--- src/rtl/psm_pkg.sv ---
// psm_pkg: shared thresholds, mode encodings and saturating step helper
package psm_pkg;
   localparam int V_LOW_DEF = 'hE1A;
   localparam int V_HIGH_DEF = 'hE3C;
   localparam logic MODE_SKIP = 1'b0;
   localparam logic MODE_ADAPT = 1'b1;
   function automatic int unsigned sat_step(input int unsigned val, input int unsigned step,
                                            input int unsigned lo, input int unsigned hi, input logic up);
      return up ? ((val + step > hi) ? hi : val + step) : ((val < lo + step) ? lo : val - step);
   endfunction
endpackage

--- src/rtl/psm_hyst.sv ---
// psm_hyst: hysteresis comparator on voltage samples plus adaptive duty stepper
module psm_hyst import psm_pkg::*; #(
   parameter int RESOLUTION = 8,
   parameter int SAMPLE_W = 12,
   parameter int DUTY_MIN = 16,
   parameter int DUTY_MAX = 240,
   parameter int DUTY_STEP = 8,
   parameter int V_LOW = V_LOW_DEF,
   parameter int V_HIGH = V_HIGH_DEF
) (
   input logic clk,
   input logic reset_n,
   input logic sample_valid,
   input logic [SAMPLE_W-1:0] sample_data,
   output logic voltage_low,
   output logic [RESOLUTION:0] duty_reg
);
   localparam logic [SAMPLE_W-1:0] VL = SAMPLE_W'(V_LOW);
   localparam logic [SAMPLE_W-1:0] VH = SAMPLE_W'(V_HIGH);
   logic below, above;
   assign below = sample_data < VL;
   assign above = sample_data > VH;
   // both the low flag and the duty register move only on a valid sample
   always_ff @(posedge clk or negedge reset_n)
      if (!reset_n) begin
         voltage_low <= 1'b0;
         duty_reg <= (RESOLUTION+1)'(DUTY_MIN);
      end else if (sample_valid) begin
         voltage_low <= below ? 1'b1 : above ? 1'b0 : voltage_low;
         duty_reg <= (below || above)
            ? (RESOLUTION+1)'(sat_step(32'(duty_reg), DUTY_STEP, DUTY_MIN, DUTY_MAX, below))
            : duty_reg;
      end
endmodule

--- src/rtl/psm_adaptive.sv ---
// psm_adaptive: pulse-skipping / adaptive-duty PWM modulator with skip statistics
module psm_adaptive import psm_pkg::*; #(
   parameter int RESOLUTION = 8,
   parameter int SAMPLE_W = 12,
   parameter int DUTY = 128,
   parameter int DUTY_MIN = 16,
   parameter int DUTY_MAX = 240,
   parameter int DUTY_STEP = 8,
   parameter int V_LOW = V_LOW_DEF,
   parameter int V_HIGH = V_HIGH_DEF,
   parameter int CNT_W = 16
) (
   input logic clk,
   input logic reset_n,
   input logic sample_valid,
   input logic [SAMPLE_W-1:0] sample_data,
   input logic mode,
   input logic skip_clr,
   output logic psm_out,
   output logic voltage_low,
   output logic [RESOLUTION-1:0] duty_now,
   output logic period_start,
   output logic [CNT_W-1:0] skip_count
);
   localparam int TOP = (1 << RESOLUTION) - 1;
   localparam logic [RESOLUTION-1:0] DUTY_FIX = RESOLUTION'(DUTY > TOP ? TOP : DUTY);
   logic [RESOLUTION-1:0] cnt, k, duty_adapt;
   logic [RESOLUTION:0] duty_reg;
   logic start, en, mode_q;
   assign start = cnt == '0;
   // the output stage lags the counter by one clock, so it compares the previous count
   assign k = cnt - 1'b1;
   assign duty_adapt = duty_reg[RESOLUTION] ? '1 : duty_reg[RESOLUTION-1:0];

   psm_hyst #(
      .RESOLUTION(RESOLUTION), .SAMPLE_W(SAMPLE_W), .DUTY_MIN(DUTY_MIN),
      .DUTY_MAX(DUTY_MAX), .DUTY_STEP(DUTY_STEP), .V_LOW(V_LOW), .V_HIGH(V_HIGH)
   ) u_hyst (
      .clk(clk), .reset_n(reset_n), .sample_valid(sample_valid), .sample_data(sample_data),
      .voltage_low(voltage_low), .duty_reg(duty_reg)
   );

   // free-running period counter
   always_ff @(posedge clk or negedge reset_n)
      if (!reset_n) cnt <= '0;
      else cnt <= cnt + 1'b1;

   // period-start latch: mode, duty and gate enable are frozen for a whole period
   always_ff @(posedge clk or negedge reset_n)
      if (!reset_n) begin
         mode_q <= MODE_SKIP;
         en <= 1'b0;
         duty_now <= '0;
         period_start <= 1'b0;
      end else begin
         period_start <= start;
         if (start) begin
            mode_q <= mode;
            duty_now <= (mode == MODE_ADAPT) ? duty_adapt : DUTY_FIX;
            en <= (mode == MODE_ADAPT) | voltage_low;
         end
      end

   // registered gate drive
   always_ff @(posedge clk or negedge reset_n)
      if (!reset_n) psm_out <= 1'b0;
      else psm_out <= en & (k < duty_now);

   // saturating count of skipped periods, clear wins over increment
   always_ff @(posedge clk or negedge reset_n)
      if (!reset_n) skip_count <= '0;
      else if (skip_clr) skip_count <= '0;
      else if (period_start && mode_q == MODE_SKIP && !en && !(&skip_count)) skip_count <= skip_count + 1'b1;
endmodule

--- config.mk ---
export PLATFORM = ihp-sg13g2
export DESIGN_NAME = psm_adaptive
export DESIGN_NICKNAME = d
export VERILOG_FILES = /design/src/rtl/psm_pkg.sv /design/src/rtl/psm_hyst.sv /design/src/rtl/psm_adaptive.sv
export SDC_FILE = /design/constraint.sdc
export NUM_CORES = 1
export LEC_CHECK = 0
export BUFFER_PORTS_ARGS = -buffer_cell sg13g2_buf_1
export CAP_MARGIN = 20
export CORE_MARGIN = 20
export CORE_UTILIZATION = 40
export DETAILED_ROUTE_END_ITERATION = 12
export PLACE_DENSITY_LB_ADDON = 0.1
export SLEW_MARGIN = 15
export SYNTH_ARGS = -nofsm -noshare
export SYNTH_HDL_FRONTEND = slang
export SYNTH_SLANG_ARGS = --single-unit
--- constraint.sdc ---
create_clock -name clk -period 1.2 [get_ports clk]
set_clock_uncertainty 0.2 [all_clocks]
set_input_delay 0.12 -clock clk [delete_from_list [all_inputs] [get_ports clk]]
set_output_delay 0.12 -clock clk [all_outputs]
set_load 0.005 [all_outputs]
--- ihp-sg13g2_excerpts/config.mk ---
# Excerpt of ihp-sg13g2/config.mk
# The design's config.mk overrides what is set with ?=.
export DONT_USE_CELLS += \
sg13g2_lgcp_1 \
sg13g2_sighold \
sg13g2_slgcp_1 \
sg13g2_dfrbp_2
export IO_PLACER_V ?= Metal2
export IO_PLACER_H ?= Metal3
export MIN_ROUTING_LAYER    ?= Metal2
export MAX_ROUTING_LAYER    ?= Metal5
--- ihp-sg13g2_excerpts/tech.lef ---
# Excerpt of ihp-sg13g2/lef/sg13g2_tech.lef
LAYER Metal1
  TYPE ROUTING ;
  DIRECTION HORIZONTAL ;
  PITCH 0.42 ;
  WIDTH 0.16 ;
END Metal1
LAYER Metal2
  TYPE ROUTING ;
  DIRECTION VERTICAL ;
  PITCH 0.48 ;
  WIDTH 0.20 ;
END Metal2
LAYER Metal3
  TYPE ROUTING ;
  DIRECTION HORIZONTAL ;
  PITCH 0.42 ;
  WIDTH 0.20 ;
END Metal3
LAYER Metal4
  TYPE ROUTING ;
  DIRECTION VERTICAL ;
  PITCH 0.48 ;
  WIDTH 0.20 ;
END Metal4
LAYER Metal5
  TYPE ROUTING ;
  DIRECTION HORIZONTAL ;
  PITCH 0.42 ;
  WIDTH 0.20 ;
END Metal5
# Excerpt of ihp-sg13g2/lef/sg13g2_stdcell.lef
SITE CoreSite
  CLASS CORE ;
  SIZE 0.48 BY 3.78 ;
END CoreSite
--- ihp-sg13g2_excerpts/setRC.tcl ---
# Excerpt of ihp-sg13g2/setRC.tcl
# kohm/um and pF/um, for estimates until the routed wires are extracted.
set_layer_rc -layer Metal2 -resistance 2.53519E-03 -capacitance 1.69121E-04
set_layer_rc -layer Metal3 -resistance 1.54329E-03 -capacitance 1.82832E-04
set_layer_rc -layer Metal4 -resistance 6.31424E-04 -capacitance 1.66454E-04
set_layer_rc -layer Metal5 -resistance 6.84051E-04 -capacitance 8.57431E-05
set_wire_rc -signal -resistance 2.07259E-03 -capacitance 1.73072E-04
set_wire_rc -clock -resistance 2.48603E-03 -capacitance 1.44812E-04
--- ihp-sg13g2_excerpts/cells.lib ---
/* Parts of the Liberty data used for synthesis and timing (excerpt, values as in the source).
   Cells: for some kinds of gate, the type with the most total area after synthesis of run 1. It
   also covers part of the worst setup path after layout of run 1. Some of that path's arcs have
   their delay table, in full. The other tables are samples, cut to their first index points. Other
   cells, attributes and tables are omitted. */
/* ihp-sg13g2/lib/sg13g2_stdcell_typ_1p20V_25C.lib */
library (sg13g2_stdcell_typ_1p20V_25C) {
  delay_model : table_lookup;
  capacitive_load_unit (1,pf);
  leakage_power_unit : "1pW";
  time_unit : "1ns";
  voltage_unit : "1V";
  nom_temperature : 25;
  nom_voltage : 1.2;
  operating_conditions (sg13g2_stdcell_typ_1p20V_25C) {
    process : 1;
    temperature : 25;
    voltage : 1.2;
  }
  lu_table_template (TIMING_DELAY_7x7ds1) {
    variable_1 : input_net_transition;
    variable_2 : total_output_net_capacitance;
  }
  power_lut_template (passive_POWER_7x1ds1) {
    variable_1 : input_transition_time;
  }
  cell (sg13g2_and4_1) {
    area : 14.5152;
    pin (X) {
      direction : "output";
      function : "(A*B*C*D)";
      timing () {
        related_pin : "D";
        timing_sense : positive_unate;
        timing_type : combinational;
        cell_rise (TIMING_DELAY_7x7ds1) {
          index_1 ("0.0186, 0.0966, 0.174, 0.3294, 0.6408, 1.263, 2.5074");
          index_2 ("0.001, 0.0234, 0.039, 0.0648, 0.108, 0.18, 0.3");
          values ( \
            "0.139669, 0.222515, 0.268042, 0.340424, 0.460277, 0.659686, 0.992166", \
            "0.167619, 0.250848, 0.296248, 0.368772, 0.488779, 0.688332, 1.02136", \
            "0.188147, 0.272422, 0.317811, 0.390374, 0.51056, 0.710065, 1.04319", \
            "0.219707, 0.306693, 0.352879, 0.425586, 0.545731, 0.74549, 1.07782", \
            "0.266848, 0.358678, 0.406037, 0.478739, 0.599117, 0.799065, 1.13135", \
            "0.328531, 0.433812, 0.482444, 0.556144, 0.67682, 0.876498, 1.209", \
            "0.406744, 0.535035, 0.590055, 0.667628, 0.790693, 0.991839, 1.32368" \
          );
        }
      }
    }
    pin (A) {
      direction : "input";
      capacitance : 0.00236977;
    }
    pin (B) {
      direction : "input";
      capacitance : 0.00249579;
    }
    pin (C) {
      direction : "input";
      capacitance : 0.00249119;
    }
    pin (D) {
      direction : "input";
      capacitance : 0.00249915;
    }
  }
  cell (sg13g2_dfrbpq_1) {
    area : 48.9888;
    cell_leakage_power : 510.516;
    pin (Q) {
      direction : "output";
      function : "IQ";
    }
    pin (CLK) {
      direction : "input";
      capacitance : 0.00276968;
      internal_power () {
        rise_power (passive_POWER_7x1ds1) {
          index_1 ("0.0186, 0.0966, 0.174");
          values ( \
            "0.0110468, 0.0106605, 0.0106869" \
          );
        }
      }
    }
    pin (D) {
      direction : "input";
      capacitance : 0.00141962;
    }
    pin (RESET_B) {
      direction : "input";
      capacitance : 0.00508666;
    }
    ff (IQ,IQN) {
      clear : "RESET_B'";
      clocked_on : "CLK";
      next_state : "D";
    }
  }
  cell (sg13g2_nand4_1) {
    area : 10.8864;
    pin (Y) {
      direction : "output";
      function : "!(A*B*C*D)";
      timing () {
        related_pin : "A";
        timing_sense : negative_unate;
        timing_type : combinational;
        cell_fall (TIMING_DELAY_7x7ds1) {
          index_1 ("0.0186, 0.0966, 0.174, 0.3294, 0.6408, 1.263, 2.5074");
          index_2 ("0.001, 0.0234, 0.039, 0.0648, 0.108, 0.18, 0.3");
          values ( \
            "0.0571422, 0.23621, 0.358715, 0.560983, 0.899797, 1.46363, 2.40448", \
            "0.0832838, 0.269501, 0.392465, 0.595222, 0.934148, 1.49842, 2.43911", \
            "0.101703, 0.302745, 0.426483, 0.629321, 0.968394, 1.53301, 2.47339", \
            "0.128065, 0.362824, 0.492718, 0.69756, 1.03638, 1.60097, 2.54196", \
            "0.166688, 0.458366, 0.607765, 0.829731, 1.17673, 1.74079, 2.68016", \
            "0.222943, 0.598115, 0.783269, 1.04512, 1.43144, 2.02012, 2.9652", \
            "0.306275, 0.798252, 1.03454, 1.36326, 1.83016, 2.50546, 3.51282" \
          );
        }
      }
    }
    pin (A) {
      direction : "input";
      capacitance : 0.00287103;
    }
    pin (B) {
      direction : "input";
      capacitance : 0.00301034;
    }
    pin (C) {
      direction : "input";
      capacitance : 0.00302907;
    }
    pin (D) {
      direction : "input";
      capacitance : 0.00299934;
    }
  }
  cell (sg13g2_nor2_1) {
    area : 7.2576;
    pin (Y) {
      direction : "output";
      function : "!(A+B)";
      timing () {
        related_pin : "B";
        timing_sense : negative_unate;
        timing_type : combinational;
        cell_fall (TIMING_DELAY_7x7ds1) {
          index_1 ("0.0186, 0.0966, 0.174, 0.3294, 0.6408, 1.263, 2.5074");
          index_2 ("0.001, 0.0234, 0.039, 0.0648, 0.108, 0.18, 0.3");
          values ( \
            "0.0219387, 0.0737406, 0.108211, 0.165142, 0.260506, 0.419373, 0.68405", \
            "0.0431965, 0.119781, 0.157191, 0.215366, 0.310773, 0.469518, 0.734276", \
            "0.0545436, 0.154157, 0.198188, 0.261703, 0.359724, 0.518755, 0.783124", \
            "0.0688692, 0.205559, 0.262306, 0.339533, 0.449556, 0.615191, 0.880689", \
            "0.0873237, 0.280785, 0.358076, 0.459941, 0.597672, 0.790102, 1.0737", \
            "0.10902, 0.384406, 0.495475, 0.63532, 0.822689, 1.06863, 1.40788", \
            "0.131103, 0.515321, 0.67762, 0.882984, 1.14255, 1.48329, 1.92656" \
          );
        }
      }
    }
    pin (A) {
      direction : "input";
      capacitance : 0.00304068;
    }
    pin (B) {
      direction : "input";
      capacitance : 0.00291906;
    }
  }
  cell (sg13g2_o21ai_1) {
    area : 9.072;
    cell_leakage_power : 126.64;
    pin (Y) {
      direction : "output";
      function : "!((A1+A2)*B1)";
    }
    pin (A1) {
      direction : "input";
      capacitance : 0.00337155;
    }
    pin (A2) {
      direction : "input";
      capacitance : 0.0033406;
    }
    pin (B1) {
      direction : "input";
      capacitance : 0.00320963;
    }
  }
  cell (sg13g2_xnor2_1) {
    area : 14.5152;
    cell_leakage_power : 194.767;
    pin (Y) {
      direction : "output";
      function : "!(A^B)";
    }
    pin (A) {
      direction : "input";
      capacitance : 0.00562179;
    }
    pin (B) {
      direction : "input";
      capacitance : 0.00508831;
    }
  }
}
# ---- The excerpt's cells in the synthesized netlist of run 1
# cell n total_area_um2
set synth_cell_usage {}
lappend synth_cell_usage {dfrbpq_1 41 2008.5}
lappend synth_cell_usage {o21ai_1 30 272.2}
lappend synth_cell_usage {xnor2_1 14 203.2}
lappend synth_cell_usage {nor2_1 24 174.2}
lappend synth_cell_usage {nand4_1 8 87.1}
lappend synth_cell_usage {and4_1 3 43.5}
lappend synth_cell_usage {{types not in the excerpt (30)} 138 1353.4}
lappend synth_cell_usage {{all cells} 258 4142.1}

# ---- Worst setup path after layout of run 1, arc by arc
# Loads are pin plus wire capacitance. Wire resistance can move a delay away from a plain table lookup.
dict set report layout_path_start {
  kind {register to register}
  launch_clk_at_ns 0.2218
}
# cell pins edges input_wire_delay_ns input_slew_ns fanout output_load_pF cell_delay_ns
set layout_arcs {}
lappend layout_arcs {dfrbpq_2 {CLK to Q} {rise to rise} 0.0000 0.0414 2 0.0060 0.1863}
lappend layout_arcs {and4_1 {D to X} {rise to rise} 0.0000 0.0279 2 0.0116 0.1823}
lappend layout_arcs {nand4_1 {A to Y} {rise to fall} 0.0002 0.0699 1 0.0044 0.1019}
lappend layout_arcs {buf_4 {A to X} {fall to fall} 0.0000 0.0909 8 0.0425 0.1258}
lappend layout_arcs {buf_1 {A to X} {fall to fall} 0.0008 0.0473 1 0.0107 0.0889}
lappend layout_arcs {nor3_2 {C to Y} {fall to rise} 0.0002 0.0424 1 0.0111 0.0993}
lappend layout_arcs {xnor2_1 {A to Y} {rise to rise} 0.0002 0.1086 1 0.0038 0.1158}
lappend layout_arcs {nor2_1 {B to Y} {rise to fall} 0.0000 0.0680 1 0.0020 0.0384}
dict set report layout_path_end {
  arrival_ns 1.1619
  t_required_ns 1.1073
  slack_ns -0.0545
}

==> results.json, run 1 <==
{
  "required_ns": 1.11,
  "totalPowerFinal_uw": 3030,
  "cp-end-kind": "flop",
  "num_vias": 2130,
  "area_delta_synth_final_pct": 29.7,
  "syn-instance-count": 258,
  "violations": "negative setup slack",
  "cts_tree": "built",
  "peakVddDrop_mv": 6.00,
  "ys_seq_area_share_pct": 48.5,
  "design.core.area_um2": 9950,
  "cts_root_buf": "buf_4",
  "largest-register": "skip_count",
  "clock_sinks": 41,
  "top_regs": "skip_count (16), cnt (8)",
  "ant_nets": 0,
  "rows": 26,
  "dr_wl_metal3_um": 3580,
  "yosysMostFrequentCell": "dfrbpq_1",
  "drv_fanout": 0,
  "setup_slack_ns": -0.0545,
  "report.final.slew_viol_count": 0,
  "drive_above_1_share_pct": 15.9,
  "ys_ff_latch": 41,
  "finish.utilization_pct": 54.0,
  "cts.path.max_buffers": 2,
  "wirelength_um": 8080,
  "metal3_usage_pct": 9.30,
  "pre_cts_slack_ns": -0.0869,
  "synth_area_leaders": "dfrbpq_1 48%, o21ai_1 6.6%, xnor2_1 4.9%, nor2_1 4.2%, nand2_1 3.5%",
  "drtIter0Drc": 67,
  "leakage_uw": 0.303,
  "vias_per_cell": 5.46,
  "grt_first_pass_wirelength_um": 12900,
  "tap_cells": 0,
  "numCtsBuffers": 9,
  "slew_headroom_pct": 91.0,
  "synth_top_cell_area_share_pct": 48.5,
  "metal2_usage_pct": 14.0,
  "dieWidth_um": 142,
  "crit_type": "flop to flop",
  "setup_viol": 11,
  "drtPass1Iterations": 4,
  "clk-insertion-delay-late_ns": 0.22,
  "fin_nets": 402,
  "hold-worst-slack_ns": 0.0781,
  "wl_metal2_um": 4450,
  "cap_violations": 0,
  "startpoint_type": "flop",
  "p_per_area_nw_per_um2": 564,
  "holdCritPathClass": "primary input to flop",
  "clk_pin_slew_ns": 0.04,
  "grt_use_total_pct": 5.68,
  "tightest_slew_ns": 0.226,
  "htreeDepth": 3,
  "remaining_drc_errors": 0,
  "synthTopCellsByCount": "41 x dfrbpq_1, 30 x o21ai_1, 24 x nor2_1, 20 x nand2_1, 19 x inv_1",
  "port_buffers": 43,
  "ys_types": 36,
  "wl_per_cell_um": 20.7,
  "grt_use_metal4_pct": 0,
  "synth.largest_area_cell": "dfrbpq_1",
  "busiest_layer": "Metal2",
  "syn_area_um2": 4140,
  "ys_warn_count": 1,
  "fin_cells": 390,
  "grt_pass1_vias": 2230,
  "hold_violations": 0,
  "status": "finished with violations",
  "initial_utilization_pct": 41.6,
  "antenna_found_initial": 0,
  "fin_crit_sh_pct": 105,
  "wl_metal4_um": 43,
  "die_y_um": 142,
  "crit_path_max_fanout": 8,
  "rsz0062_at_grt": "true",
  "grt_max_degree": 9,
  "synthFlopType": "dfrbpq_1",
  "dpl.cell_count": 360,
  "diodes": 0,
  "hpwl_um": 6260,
  "io_pins": 44,
  "fmax_ghz": 0.797,
  "crit_arrival_ns": 1.16,
  "synth_nets": 275,
  "largest_reg_flops": 16,
  "die_area_um2": 20100,
  "syn_area_per_cell_um2": 16.1,
  "period_minus_slack_ns": 1.25,
  "gp_congestion": 0.539,
  "grt_overflow": 0
}
-- worst max-delay path, stage by stage, from the launching register on --
cell,delay (ns)
dfrbpq_2,0.19
and4_1,0.18
nand4_1,0.10
buf_4,0.13
buf_1,0.09
nor3_2,0.10
xnor2_1,0.12
nor2_1,0.04
-- power breakdown --
part           internal [uW]  switching [uW]
registers               1930            38.0
clock network            293             315
logic                    199             254
total                   2420             607
-- area by class of cell --
type / count / area [um2]
inverters: 19 / 103
fillers: 606 / 4580
clock buffers: 9 / 131
multi-input cells: 189 / 2020
flip-flops and latches: 41 / 2020
repair buffers: 125 / 1050
clock inverters: 7 / 38.1
-- final timing paths --
path / from / end / slack [ns] / cells past startpoint
worst max-delay path: skip_count[3] / skip_count[9] / -0.05 / 7
worst min-delay path: sample_valid / u_hyst.duty_reg[5] / 0.08 / 4
worst max register to register: skip_count[3] / skip_count[9] / -0.05 / 7
worst min register to register: duty_now[3] / duty_now[3] / 0.11 / 2
max in group asynchronous: reset_n / skip_count[2] / 0.17 / 4
min in group asynchronous: reset_n / duty_now[3] / 0.28 / 2
-- logic make-up (layout without fill, tap and decap cells) --
group           Yosys count  after routing  share of synthesized area, %
compound gates           55             55                          13.7
xor+xnor                 16             16                          5.61
buf+inv                  28            160                          5.30
flops                    41             41                          48.5
mux                       1              1                         0.438
simple gates            117            117                          26.5
-- layout by cell type, fill, tap and decap left out, types with 2 or more instances in the layout --
| cell | count |
|---|---|
| a21oi_1 | 9 |
| a21oi_2 | 4 |
| a221oi_1 | 5 |
| a22oi_1 | 5 |
| and2_1 | 5 |
| and3_1 | 3 |
| and4_1 | 3 |
| buf_1 | 103 |
| buf_2 | 11 |
| buf_4 | 11 |
| buf_8 | 4 |
| dfrbpq_1 | 33 |
| dfrbpq_2 | 8 |
| dlygate4sd3_1 | 5 |
| inv_1 | 26 |
| nand2_1 | 18 |
| nand2_2 | 2 |
| nand2b_1 | 8 |
| nand3_1 | 9 |
| nand3b_1 | 2 |
| nand4_1 | 8 |
| nor2_1 | 22 |
| nor2_2 | 2 |
| nor2b_1 | 4 |
| nor2b_2 | 2 |
| nor3_1 | 5 |
| nor3_2 | 7 |
| nor4_1 | 2 |
| nor4_2 | 5 |
| o21ai_1 | 30 |
| or3_1 | 3 |
| or3_2 | 3 |
| xnor2_1 | 14 |
| xor2_1 | 2 |
-- metrics by stage --
step / TNS (ns) / area [um2]
after CTS: -0.528 / 5250
final: -0.320 / 5370
after global routing: -1.58 / 5370
after detailed placement: -0.537 / 4930
after global placement: -0.357 / 4930
after floorplan: -1.22 / 4200
-- timing repair --
| action | CTS | global route |
|---|---|---|
| pin swaps | 10 | 21 |
| hold buffers | 5 | 0 |
| endpoints found under the setup margin | 23 | 27 |
| resized for setup | 7 | 17 |
| endpoints found under the hold margin | 14 | 0 |
| setup buffers | 3 | 7 |
-- metal layers --
| metal | part of all wire [%] | vias to the layer above |
|---|---|---|
| Metal1 | - | 1197 |
| Metal2 | 55 | 922 |
| Metal3 | 44 | 11 |
| Metal4 | 0.53 | 0 |
| Metal5 | 0 | - |
No activity file was read; power rests on OpenSTA's default activity.
==> run 2, diff against run 1 <==
Clock period 1.2 ns to 1.5 ns, I/O delays scaled along.
==> results.json, run 2 (same netlist as run 1, synthesis figures left out) <==
{
  "rsz0062_at_grt": "false",
  "wirelength_um": 7380,
  "die_area_um2": 20100,
  "cpLargestDelayFamily": "simple AND/OR/NAND/NOR gates",
  "cts_tree": "built",
  "dpl.cell_count": 320,
  "grt_max_degree": 9,
  "ant_nets": 0,
  "remaining_drc_errors": 0,
  "finish.utilization_pct": 47.9,
  "grt_first_pass_wirelength_um": 11900,
  "status": "finished clean",
  "crit_path_max_fanout": 8,
  "largest_reg_flops": 16,
  "rows": 26,
  "leakage_uw": 0.335,
  "fin_nets": 351,
  "cp-end-kind": "flop",
  "cp.buffers_inverters": 1,
  "required_ns": 1.41,
  "drtIter0Drc": 104,
  "fillers": 632,
  "cts_setup_buffers": 0,
  "grt_pass1_vias": 1949,
  "largest-register": "skip_count",
  "holdCritPathClass": "primary input to asynchronous set/reset pin",
  "slowest_delay_ns": 0.23,
  "clk-insertion-delay-late_ns": 0.23,
  "setup_viol": 0,
  "regToRegEndpoint": "skip_count[13]",
  "cap_violations": 0,
  "vias_per_cell": 5.77,
  "port_buffers": 43,
  "crit_arrival_ns": 1.30,
  "slowest_stage": "dfrbpq_1",
  "diodes": 0,
  "tightest_slew_ns": 0.229,
  "numCtsBuffers": 9,
  "antenna_found_initial": 0,
  "wl_per_cell_um": 21.8,
  "drv_fanout": 0,
  "clock_sinks": 41,
  "area_delta_synth_final_pct": 15.2,
  "final_common_cell": "buf_1",
  "peakVddDrop_mv": 2.20,
  "tap_cells": 0,
  "htreeDepth": 3,
  "drive_above_1_share_pct": 6.78,
  "fin_tns_setup_ns": 0,
  "fin_crit_sh_pct": 92.5,
  "rr_startpoint": "skip_count[2]",
  "initial_utilization_pct": 41.6,
  "period_minus_slack_ns": 1.39,
  "design.core.area_um2": 9950,
  "p_per_area_nw_per_um2": 500,
  "hold-worst-slack_ns": 0.0199,
  "path_cells": "and4_1, nand4_1, buf_1, nor4_1, xnor2_1, nor2_1",
  "cts_root_buf": "buf_4",
  "dieWidth_um": 142,
  "grt_overflow": 0,
  "gp_congestion": 0.531,
  "slew_headroom_pct": 90.9,
  "num_vias": 1957,
  "hpwl_um": 5750,
  "startpoint_type": "flop",
  "top_regs": "skip_count (16), cnt (8)",
  "grt_use_total_pct": 5.24,
  "io_pins": 44,
  "clk_pin_slew_ns": 0.05,
  "die_y_um": 142,
  "report.final.slew_viol_count": 0,
  "hold_violations": 0,
  "totalPowerFinal_uw": 2380,
  "fmax_ghz": 0.721,
  "fin_cells": 339,
  "crit_type": "flop to flop",
  "drtPass1Iterations": 4,
  "cts.path.max_buffers": 2,
  "final_cell_mix": "70 x buf_1, 41 x dfrbpq_1, 30 x o21ai_1",
  "r2r_cells": 6,
  "r2r_slack_ns": 0.11
}
==> run 2: layout make-up <==
class	count	area, um2	share of cell area (%)
Clock buffer	9	131	2.74
Clock inverter	7	38.1	0.798
Inverter	19	103	2.17
Multi-Input combinational cell	189	1930	40.3
Timing Repair Buffer	74	566	11.9
Sequential cell	41	2010	42.1
==> run 2: how the worst max path moves through the flow <==
stage	cells past startpoint	start	endpoint	slack, ns
after detailed placement	7	skip_count[2]	skip_count[3]	0.13
after floorplan	7	skip_count[1]	skip_count[13]	0.16
after CTS	7	skip_count[2]	skip_count[3]	0.12
final	6	skip_count[2]	skip_count[13]	0.11
after global routing	6	skip_count[2]	skip_count[10]	0.03
after global placement	6	cnt[4]	duty_now[7]	0.13
==> run 2: through the flow <==
step | setup WS [ns] | area [um2]
after floorplan | 0.164 | 4140
after global placement | 0.132 | 4540
after detailed placement | 0.131 | 4540
after CTS | 0.118 | 4760
after global routing | 0.0290 | 4770
final | 0.113 | 4770
==> run 2: power breakdown <==
group | switching, uW | internal (uW) | total [uW]
logic | 171 | 127 | 298
registers | 51.5 | 1540 | 1600
clock network | 256 | 234 | 490
total | 478 | 1910 | 2380
==> run 2: metal layers <==
layer   vias up  global-route usage (%)  wire (um)  part of all wire, %
Metal1     1090                       -          -                    -
Metal2      863                    14.3       4250                   58
Metal3        4                    7.52       3110                   42
Metal4        0                       0         12                 0.16
Metal5        -                       0          0                    0
==> run 2: worst register-to-register path, stage by stage (launching register included) <==
cell and delay (ns):
dfrbpq_1 0.23, and4_1 0.19, nand4_1 0.11, buf_1 0.16, nor4_1 0.22, xnor2_1 0.13, nor2_1 0.04
==> run 2: repair_timing <==
| action | in CTS | in global routing |
|---|---|---|
| resized for setup | 0 | 1 |
| setup endpoints to repair | 0 | 1 |
| hold endpoints to repair | 5 | 0 |
| hold buffers | 3 | 0 |
==> run 3, diff against run 2 <==
==> constraint.sdc (replaced) <==
create_clock -name clk -period 1.5 [get_ports clk]
set_clock_uncertainty 0.2 [all_clocks]
set_input_delay 0.225 -clock clk [delete_from_list [all_inputs] [get_ports clk]]
set_output_delay 0.225 -clock clk [all_outputs]
set_load 0.005 [all_outputs]
==> results.json, run 3 (same netlist as run 1, synthesis figures left out) <==
{
  "status": "finished clean",
  "port_buffers": 43,
  "area_delta_synth_final_pct": 14.0,
  "largest_reg_flops": 16,
  "setup_viol": 0,
  "rsz0062_at_grt": "false",
  "initial_utilization_pct": 41.6,
  "p_per_area_nw_per_um2": 503,
  "hpwl_um": 5670,
  "cts_root_buf": "buf_4",
  "metal3_usage_pct": 7.86,
  "rr_startpoint": "cnt[3]",
  "diodes": 0,
  "required_ns": 1.41,
  "grt_pass1_vias": 2014,
  "wirelength_um": 7170,
  "num_vias": 1937,
  "busiest_layer": "Metal2",
  "grt_overflow": 0,
  "fin_nets": 346,
  "htreeDepth": 3,
  "place_area_um2": 4540,
  "gp_congestion": 0.535,
  "remaining_drc_errors": 0,
  "top_regs": "skip_count (16), cnt (8)",
  "holdCritPathClass": "primary input to flop",
  "cts_resized": 0,
  "fin_crit_sh_pct": 90.3,
  "period_minus_slack_ns": 1.35,
  "clock_sinks": 41,
  "rows": 26,
  "crit_type": "flop to flop",
  "cp-startpoint": "cnt[3]",
  "cts.path.max_buffers": 2,
  "tap_cells": 0,
  "vias_per_cell": 5.80,
  "hold-worst-slack_ns": 0.0236,
  "fin_tns_setup_ns": 0,
  "r2r_slack_ns": 0.15,
  "clk-insertion-delay-late_ns": 0.23,
  "r2r_cells": 6,
  "design_area_um2": 4720,
  "die_y_um": 142,
  "cts_setup_buffers": 0,
  "fmax_ghz": 0.738,
  "startpoint_type": "flop",
  "dpl.cell_count": 317,
  "die_area_um2": 20100,
  "final_cell_mix": "65 x buf_1, 41 x dfrbpq_1, 30 x o21ai_1",
  "hold_violations": 0,
  "metal2_usage_pct": 13.8,
  "leakage_uw": 0.340,
  "path_cells": "nor4_1, nand2_1, or2_1, buf_1, a21oi_1, a21o_1",
  "numCtsBuffers": 9,
  "clk_pin_slew_ns": 0.04,
  "drv_fanout": 0,
  "critPathCapture": "duty_now[7]",
  "crit_path_max_fanout": 7,
  "drtPass1Iterations": 4,
  "fillers": 621,
  "slowest_stage": "dfrbpq_1",
  "setup_slack_ns": 0.145,
  "pre_cts_slack_ns": 0.0915,
  "crit_arrival_ns": 1.26,
  "peakVddDrop_mv": 2.55,
  "design.core.area_um2": 9950,
  "ant_nets": 0,
  "cts_tree": "built",
  "grt_use_metal4_pct": 0,
  "final_common_cell": "buf_1",
  "tightest_slew_ns": 0.254,
  "slew_headroom_pct": 89.9,
  "largest-register": "skip_count",
  "regToRegEndpoint": "duty_now[7]",
  "report.final.slew_viol_count": 0,
  "cp-end-kind": "flop",
  "dieWidth_um": 142,
  "grt_first_pass_wirelength_um": 11900,
  "cap_violations": 0,
  "grt_use_total_pct": 5.24,
  "fin_cells": 334,
  "drtIter0Drc": 111,
  "io_pins": 44,
  "slowest_delay_ns": 0.24,
  "grt_max_degree": 9,
  "wl_per_cell_um": 21.5,
  "antenna_found_initial": 0,
  "drive_above_1_share_pct": 7.19
}
-- run 3: changes by cell type in the layout (fill, tap and decap cells not counted), sizes merged --
cell,previous run,this run
dlygate4sd3,3,1
buf,80,77
-- run 3: where the power goes --
group          total (uW)  internal (uW)  switching (uW)
logic                 288            123             165
clock network         492            234             257
registers            1600           1540            52.4
total                2380           1900             474
-- run 3: layer usage --
layer,vias up,routed length [um]
Metal5,-,0
Metal4,0,91
Metal3,14,3110
Metal2,843,3970
Metal1,1080,-
-- run 3: worst min-delay path by stage --
stage | from | end | cells past startpoint
2_1_floorplan | en | psm_out | 2
3_3_place_gp | cnt[2] | cnt[2] | 1
3_5_place_dp | cnt[2] | cnt[2] | 1
4_1_cts | sample_valid | u_hyst.duty_reg[3] | 3
5_1_grt | sample_valid | u_hyst.duty_reg[3] | 3
6_report | sample_valid | u_hyst.duty_reg[3] | 3
-- run 3: critical path, delay by kind of cell, from the launching register on --
family	cells	cell delay [ns]
and+or+nand+nor	3	0.50
AOI/OAI and AO/OA	2	0.17
buffers and inverters	1	0.13
DFF	1	0.24
-- run 3: per-stage QoR --
stage                     util (%)  power, uW
after floorplan                  -       1800
after global placement        45.6       1910
after detailed placement      45.6       1900
after CTS                     47.4       2400
after global routing          47.4       2480
final                         47.4       2380
-- run 3: what timing repair did --
item                       CTS  global route
setup endpoints to repair    0             0
hold endpoints to repair     1             0
hold buffers                 1             0
-- run 3: final cells by class --
cell class                 count  area [um2]  share of cell area, %
clock buffer                   9         131                   2.77
clock inverter                 7        38.1                  0.807
inverter                      19         103                   2.19
multi-input combinational    189        1910                   40.5
sequential                    41        2010                   42.5
timing repair buffer          69         526                   11.1
